<file path="config.mk">
export PLATFORM = ihp-sg13g2
export DESIGN_NAME = instruction_fetch_unit
export DESIGN_NICKNAME = d
export VERILOG_FILES = /design/src/rtl/instruction_fetch_unit.sv
export SDC_FILE = /design/constraint.sdc
export NUM_CORES = 1
export LEC_CHECK = 0
export BUFFER_PORTS_ARGS = -buffer_cell sg13g2_buf_4
export CORE_AREA = 20 20 296 299
export CTS_CLUSTER_DIAMETER = 100
export DETAILED_ROUTE_END_ITERATION = 12
export DIE_AREA = 0 0 316 319
export PLACE_DENSITY = 0.47
export SETUP_SLACK_MARGIN = 0.5
export SYNTH_ARGS = -nofsm -noshare
export SYNTH_HDL_FRONTEND = slang
export SYNTH_SLANG_ARGS = --single-unit
</file>
<file path="constraint.sdc">
create_clock -name clk -period 1.5 [get_ports clk]
set_input_delay 0.3 -clock clk [delete_from_list [all_inputs] [get_ports clk]]
set_output_delay 0.3 -clock clk [all_outputs]
set_load 0.1 [all_outputs]
</file>
<file path="src/rtl/instruction_fetch_unit.sv">
// Fetches num_inst consecutive imem words from base_addr and streams them to the decoder in order.
// Latency: start at T -> first imem read at T+1 -> inst_valid at T+3; sustains 1 word/cycle.
// Backpressure: inst_ready low fills the show-ahead FIFO; reads stop once FIFO + in-flight reach depth.

module ifu_fifo #(
    parameter int W     = 32,
    parameter int DEPTH = 4
) (
    input  logic                         clk,
    input  logic                         reset,
    input  logic                         flush,
    input  logic                         push_vld,
    input  logic [W-1:0]                 push_dat,
    input  logic                         pop_rdy,
    output logic                         head_vld,
    output logic [W-1:0]                 head_dat,
    output logic [$clog2(DEPTH+1)-1:0]   count
);
    localparam int PW = (DEPTH > 1) ? $clog2(DEPTH) : 1;
    localparam int CW = $clog2(DEPTH + 1);
    localparam logic [PW-1:0] LAST = PW'(DEPTH - 1);

    logic [W-1:0]  mem [DEPTH];
    logic [PW-1:0] wr_ptr;
    logic [PW-1:0] rd_ptr;
    logic          pop;

    assign head_vld = (count != '0);
    // Gate the head so the data output reads as zero whenever the FIFO is empty.
    assign head_dat = head_vld ? mem[rd_ptr] : '0;
    assign pop      = head_vld && pop_rdy;

    always_ff @(posedge clk or negedge reset) begin
        if (!reset) begin
            wr_ptr <= '0;
            rd_ptr <= '0;
            count  <= '0;
        end else if (flush) begin
            wr_ptr <= '0;
            rd_ptr <= '0;
            count  <= '0;
        end else begin
            if (push_vld)
                wr_ptr <= (wr_ptr == LAST) ? '0 : wr_ptr + PW'(1);
            if (pop)
                rd_ptr <= (rd_ptr == LAST) ? '0 : rd_ptr + PW'(1);
            if (push_vld && !pop)
                count <= count + CW'(1);
            else if (!push_vld && pop)
                count <= count - CW'(1);
        end
    end

    always_ff @(posedge clk) begin
        if (push_vld && !flush)
            mem[wr_ptr] <= push_dat;
    end
endmodule

module instruction_fetch_unit #(
    parameter int DATA_WIDTH = 32,
    parameter int ADDR_WIDTH = 11,
    parameter int COUNT_W    = 16,
    parameter int FIFO_DEPTH = 4
) (
    input  logic                  clk,
    input  logic                  reset,
    input  logic                  start,
    input  logic [ADDR_WIDTH-1:0] base_addr,
    input  logic [COUNT_W-1:0]    num_inst,
    input  logic                  abort,
    output logic                  busy,
    output logic                  done,
    output logic                  imem_read_req,
    output logic [ADDR_WIDTH-1:0] imem_read_addr,
    input  logic [DATA_WIDTH-1:0] imem_read_data,
    output logic                  inst_valid,
    output logic [DATA_WIDTH-1:0] inst_data,
    input  logic                  inst_ready
);
    localparam int CW = $clog2(FIFO_DEPTH + 1);
    localparam logic [CW:0] DEPTH_L = (CW + 1)'(FIFO_DEPTH);

    typedef enum logic [1:0] {IDLE, FETCH, DRAIN, DONE} state_t;

    state_t                state;
    state_t                state_nxt;
    logic [ADDR_WIDTH-1:0] addr_q;
    logic [COUNT_W-1:0]    num_q;
    logic [COUNT_W-1:0]    issued;
    logic [COUNT_W-1:0]    delivered;
    logic                  inflight;
    logic [CW-1:0]         fifo_cnt;
    logic [CW:0]           occupancy;
    logic                  pop;
    logic                  start_acc;

    // Occupancy counts the read still on its way back so the FIFO can never overflow.
    assign occupancy      = {1'b0, fifo_cnt} + {{CW{1'b0}}, inflight};
    assign imem_read_req  = (state == FETCH) && (issued < num_q) && (occupancy < DEPTH_L);
    assign imem_read_addr = addr_q;
    assign pop            = inst_valid && inst_ready;
    assign busy           = (state != IDLE);
    assign done           = (state == DONE);
    assign start_acc      = (state == IDLE) && start && !abort;

    always_comb begin
        state_nxt = state;
        if (abort) begin
            state_nxt = IDLE;
        end else begin
            case (state)
                IDLE:    if (start) state_nxt = (num_inst == '0) ? DONE : FETCH;
                FETCH:   if (imem_read_req && (issued + COUNT_W'(1) == num_q)) state_nxt = DRAIN;
                // Include this cycle's pop so done follows the last delivery immediately.
                DRAIN:   if (delivered + {{(COUNT_W-1){1'b0}}, pop} == num_q) state_nxt = DONE;
                DONE:    state_nxt = IDLE;
                default: state_nxt = IDLE;
            endcase
        end
    end

    always_ff @(posedge clk or negedge reset) begin
        if (!reset) begin
            state     <= IDLE;
            addr_q    <= '0;
            num_q     <= '0;
            issued    <= '0;
            delivered <= '0;
            inflight  <= 1'b0;
        end else begin
            state    <= state_nxt;
            inflight <= imem_read_req && !abort;
            if (start_acc) begin
                addr_q    <= base_addr;
                num_q     <= num_inst;
                issued    <= '0;
                delivered <= '0;
            end else begin
                if (imem_read_req) begin
                    addr_q <= addr_q + ADDR_WIDTH'(1);
                    issued <= issued + COUNT_W'(1);
                end
                if (pop)
                    delivered <= delivered + COUNT_W'(1);
            end
        end
    end

    ifu_fifo #(
        .W     (DATA_WIDTH),
        .DEPTH (FIFO_DEPTH)
    ) u_fifo (
        .clk      (clk),
        .reset    (reset),
        .flush    (abort),
        .push_vld (inflight),
        .push_dat (imem_read_data),
        .pop_rdy  (inst_ready),
        .head_vld (inst_valid),
        .head_dat (inst_data),
        .count    (fifo_cnt)
    );
endmodule

</file>
== Word level (Yosys, flattened, before mapping) ==
Memories as Yosys holds them, arrays and structs flattened.
Cells that the tools add are included.

* Divide/modulo/power cells: 0
* Reduce and logical (&&, ||, !) cells: 23
* Equality and inequality tests: 10
* Add/subtract/negate cells: 9
* Bitwise gates (word level): 0
* Order comparisons: 2
* $mul: 0
* Muxes and demuxes: 24
* Shifts and indexed selects: 0

{| class="wikitable"
|+ Operators by type and width
! operator !! number
|-
| 16-bit 2-to-1 mux || 4
|-
| 16-bit by 1-bit adder with 16-bit output, second input constant || 2
|-
| 16-bit == test || 2
|-
| 32-bit 2-to-1 mux || 1
|-
| 11-bit 2-to-1 mux || 2
|-
| 2-bit 2-to-1 mux || 11
|-
| 16-bit by 1-bit adder with 16-bit output || 1
|-
| 16-bit zero test || 1
|-
| 16-bit less-than comparator || 1
|-
| 11-bit by 1-bit adder with 11-bit output, second input constant || 1
|-
| 1-bit logical AND || 10
|-
| 2-bit nonzero test || 5
|-
| 3-bit 2-to-1 mux || 3
|-
| 2-bit == test, second input constant || 4
|-
| 2-bit case mux with 4 select lines || 1
|-
| 3-bit != test, second input constant || 2
|-
| 3-bit nonzero test || 2
|-
| 2-bit by 1-bit adder with 2-bit output, second input constant || 2
|-
| 3-bit by 1-bit adder with 4-bit output || 1
|-
| 4-bit by 3-bit less-than comparator with 1-bit output, second input constant || 1
|-
| 3-bit by 1-bit adder with 3-bit output, second input constant || 1
|-
| 1-bit zero test || 3
|-
| 3-bit by 2-bit != test with 1-bit output, second input constant || 1
|-
| 3-bit AND reduction || 1
|-
| other kinds (4) || 5
|}

* Memories: 1
* Memory bits (read-only): 0
* Register bits after elaboration: 69
* RAM bits: 128
* Logic and storage cells: 78
* Latch bits: 0

{| class="wikitable"
|+ Memory list
! name !! words !! width !! read ports !! clocked after Yosys merged registers in !! wr ports !! line !! text
|-
| u_fifo.mem || 4 || 32 || 1 || 0 || 1 || 23 || <nowiki>logic [W-1:0] mem [DEPTH];</nowiki>
|}

== Longest topological paths before layout ==
* Word-level depth: 7
* Depth in mapped cells: 11
* Gate-level depth less buffers: 9

== Hierarchy ==
From an unflattened synthesis, not the netlist that was laid out.

* Cell total of the unflattened synthesis: 943
* Area, all modules: 19352.2 um^2

{| class="wikitable"
|+ By module, submodules not included
! module !! cells each !! area each (um^2) !! instances
|-
| ifu_fifo || 397 || 11390.8 || 1
|-
| instruction_fetch_unit || 546 || 7961.4 || 1
|}

== Worst setup path before layout ==
Ideal clock, no wire load.

* Path type: reg2reg
* Start point: register addr_q[0], in the netlist imem_read_addr[0]
* End point: register addr_q[8], in the netlist imem_read_addr[8]
* Required time: 1371 ps
* Period minus slack after synthesis: 1732 ps
* Library setup time: 129 ps
* Cell stages (with the launch flop): 10
* Path buffers: 1
* Arrival time: 1603 ps
* Setup slack: -232 ps
* Cell sequence: dfrbpq_1 -> and3_1 -> nand2_1 -> nor3_1 -> and2_1 -> buf_1 -> nand2_1 -> or2_1 -> xor2_1 -> o21ai_1

* Cells in the longest elaborated chain, start to end: 3

{| class="wikitable"
|+ RTL lines
! what !! line !! text
|-
| start: declaration || 88 || <nowiki>logic [ADDR_WIDTH-1:0] addr_q;</nowiki>
|-
| start signal: assignment || 135 || <nowiki>addr_q <= base_addr;</nowiki>
|-
| start signal: assignment || 141 || <nowiki>addr_q <= addr_q + ADDR_WIDTH'(1);</nowiki>
|-
| 11-bit by 1-bit adder with 11-bit output || 141 ||
|-
| 11-bit 2-to-1 mux || 140 || <nowiki>if (imem_read_req) begin</nowiki>
|-
| 11-bit 2-to-1 mux || 134 || <nowiki>if (start_acc) begin</nowiki>
|}

Every way passes these cells. The select of a mux whose other input is x is not followed.
A chain may end at the register's enable or synchronous reset.

== Worst setup path in the final report ==
* Start point: register issued[8]
* End point: output imem_read_req

* Cells in the longest elaborated chain, start to end: 3

{| class="wikitable"
|+ RTL lines
! what !! line !! text
|-
| start: declaration || 90 || <nowiki>logic [COUNT_W-1:0] issued;</nowiki>
|-
| start signal: assignment || 142 || <nowiki>issued <= issued + COUNT_W'(1);</nowiki>
|-
| 16-bit less-than comparator || 100 || <nowiki>assign imem_read_req = (state == FETCH) && (issued < num_q) && (occupancy < DEPTH_L);</nowiki>
|-
| 1-bit logical AND (2 in series) || 100 ||
|-
| end: declaration || 74 || <nowiki>output logic imem_read_req,</nowiki>
|}

Every way passes these cells.

==> flow_metrics.py <==
metrics = {
    "clock_network": {
        "cts_tree": "done",
        "clk_latency_ns": 0.38,
        "numCtsBuffers": 49,
        "clk_pin_slew_ns": 0.03,
        "clock_sinks": 197,
        "cts_root_buffer": "buf_8",
        "cts_max_path_buffers": 3,
        "htree_levels": 5,
    },
    "critical_path": {
        "r2r_start": "issued[8]",
        "end_kind": "primary output",
        "r2r_slack_ns": -0.25,
        "path_class": "reg2out",
        "required_ns": 1.20,
        "critical_path.max_fanout": 3,
        "rr_endpoint": "imem_read_addr[9]",
        "worstPathArrival_ns": 1.52,
        "reg2reg_depth": 14,
        "start_kind": "flop",
    },
    "pwr": {
        "power_w": 0.0220,
        "p_leak_nw": 3270,
        "peakVddDrop_v": 0.0115,
        "p_per_area_nw_per_um2": 791,
    },
    "timing": {
        "setup_viol": 61,
        "rsz0062_at_grt": "true",
        "worst_pin_slew_ns": 0.254,
        "whs_ns": 0.0771,
        "skew_ns": 0.00525,
        "min_period_over_period_pct": 121,
        "slew_headroom_pct": 89.9,
        "slew_violations": 0,
        "fmax_ghz": 0.549,
        "drv_fanout": 1,
        "layout_setup_ws_ns": -0.321,
        "finalHoldViolCount": 0,
        "post-route-min-period_ns": 1.82,
    },
    "run_status": {
        "outcome": "finished with violations",
        "violations": "max-fanout violations, negative setup slack",
    },
    "layout": {
        "antenna_cells": 0,
        "utilization_pct": 36.6,
        "drive_above_1_share_pct": 29.2,
        "nNetsFinal": 1482,
        "fillCellCount": 4736,
        "area_growth_pct": 47.1,
    },
    "logic_synthesis": {
        "ys.flop_type": "dfrbpq_1",
        "avgSynthCellArea_um2": 20.7,
        "syn-cell-area_um2": 18900,
        "synth-seq-cells": 197,
        "ys_seq_area_share_pct": 51.1,
        "ys_types": 38,
        "netlist_instances": 911,
        "yosys_warnings": 1,
    },
    "routing": {
        "via_count": 7832,
        "wl_um": 41300,
        "first_iter_violations": 221,
        "vias_per_cell": 5.51,
        "postRouteAntennaNets": 0,
        "drcViolationCount": 0,
        "drt_pre_antenna_iters": 4,
        "wl_per_cell_um": 29.0,
    },
    "floorplanning": {
        "start_util_pct": 24.8,
        "fp.dieH_um": 319,
        "num_io_pins": 111,
        "die-area_um2": 101000,
        "nWellTaps": 0,
        "rows": 73,
        "fp.dieW_um": 316,
        "core_um2": 76000,
    },
    "global_route": {
        "grt_pass1_vias": 8703,
        "track_usage_pct": 5.38,
        "antenna_found_initial": 0,
        "grt_max_degree": 17,
        "grt-ovfl-total": 0,
        "grt_pass1_wl_um": 62000,
    },
    "placed_design": {
        "place.gp.congestion": 0.491,
        "port_buffers": 110,
        "dpl.hpwl_um": 30900,
        "place_ws_ns": -0.143,
    },
    "worst_hold_path": {
        "hold_class": "in2reg",
        "min_path_cells": 3,
        "hold_path.startpoint": "base_addr[8]",
        "hold_path_end": "imem_read_addr[8]",
    },
    "flow_run": {
        "max_cap_viol_count": 0,
    },
}
-- stage by stage --
step / instances / TNS (ns) / cell area (µm²)
2_1_floorplan: 1038 / 0 / 20600
3_3_place_gp: 1282 / -0.896 / 22500
3_5_place_dp: 1282 / -0.928 / 22500
4_1_cts: 1391 / -7.71 / 26600
5_1_grt: 1422 / -12.96 / 27800
6_report: 1422 / -6.12 / 27800
-- synthesized netlist by cell type (all sizes together), types with 5 or more instances --
library cell  instances  area share, %
dfrbpq              197             51
or2                   5           0.24
xnor2                39            3.0
and2                 38            1.8
a21o                  9           0.61
mux2                145             14
a221oi               12           0.92
o21ai                39            1.9
nand2b               18           0.86
inv                  31           0.94
nand3                22            1.1
xor2                 21            1.6
nor3                 26            1.5
nand3b                6           0.40
buf                  74            4.5
nor2b                21            1.0
nand2                44            1.7
nor2                 69            2.7
a21oi                19           0.94
nand4                14           0.81
mux4                 32            6.5
nor4                 17            1.2
-- what timing repair did --
action,CTS,global route
endpoints found under the setup margin,232,229
hold buffers,0,0
gates resized for setup,235,95
setup buffers,54,31
pin swaps,48,34
-- critical path, cell delays in order (launching register included) --
cell and delay (ns):
dfrbpq_2 0.19, buf_2 0.08, nor2b_2 0.08, or4_1 0.22, nor4_2 0.12, a21oi_1 0.09
a21o_2 0.16, buf_8 0.09, inv_8 0.03, buf_16 0.08
-- cell families after synthesis --
logic type             Yosys count  share of synthesized area (%)
XOR/XNOR                        60                           4.61
AO/OA/AOI/OAI                   80                           4.40
flip-flops                     197                           51.1
AND/OR/NAND/NOR                291                           14.0
buffers and inverters          105                           5.48
other                            1                         0.0384
multiplexers                   177                           20.4
-- cell usage in the layout, fill, tap and decap left out, drive strengths merged --
cell | synthesis | layout
dfrbpq | 197 | 197
tiehi | 1 | 128
mux2 | 145 | 145
or3 | 3 | 3
a21oi | 19 | 19
nor2 | 69 | 69
a22oi | 1 | 1
nor4 | 17 | 17
a221oi | 12 | 12
and2 | 38 | 38
nand3 | 22 | 22
nor3 | 26 | 26
o21ai | 39 | 39
nand2b | 18 | 18
a21o | 9 | 9
or4 | 4 | 4
nand4 | 14 | 14
nor2b | 21 | 21
and3 | 4 | 4
nand2 | 44 | 44
nand3b | 6 | 6
inv | 31 | 36
or2 | 5 | 5
mux4 | 32 | 32
xnor2 | 39 | 39
buf | 74 | 453
xor2 | 21 | 21
-- worst max path at each step --
stage / cells after the start / from / end / slack [ns]
2_1_floorplan: 10 / issued[4] / state[1] / 0.01
3_3_place_gp: 10 / issued[6] / state[1] / -0.12
3_5_place_dp: 10 / issued[6] / state[1] / -0.14
4_1_cts: 9 / issued[7] / imem_read_req / -0.38
5_1_grt: 9 / issued[8] / imem_read_req / -0.45
6_report: 9 / issued[8] / imem_read_req / -0.32
-- metal layers --
metal	share of wire, %	routed length, µm	GRT usage (%)	up-vias
Metal1	-	-	-	4268
Metal5	0	0	0	-
Metal4	0.65	267	0	0
Metal2	54	22300	12.5	3516
Metal3	45	18800	9.25	48
-- state kept, by name, indices dropped and copies added, names as in the netlist --
register        flops
u_fifo.rd_ptr       2
delivered          16
u_fifo.mem        128
u_fifo.wr_ptr       2
num_q              16
state               2
inflight            1
u_fifo.count        3
imem_read_addr     11
issued             16
-- where the power goes --
| group | internal (W) | switching (W) |
|---|---|---|
| sequential | 0.00846 | 0.000454 |
| clock | 0.00319 | 0.00168 |
| combinational | 0.00451 | 0.00368 |
| total | 0.0162 | 0.00581 |
-- final cells by class --
type	count	area (µm²)	share of cell area (%)
Sequential cell	197	9700	34.9
Clock buffer	50	1510	5.44
Clock inverter	5	27.2	0.0979
Multi-Input combinational cell	608	8480	30.5
Timing Repair Buffer	403	6930	24.9
Tie cell	128	929	3.34
Inverter	31	210	0.757
No activity file was read; power rests on OpenSTA's default activity.
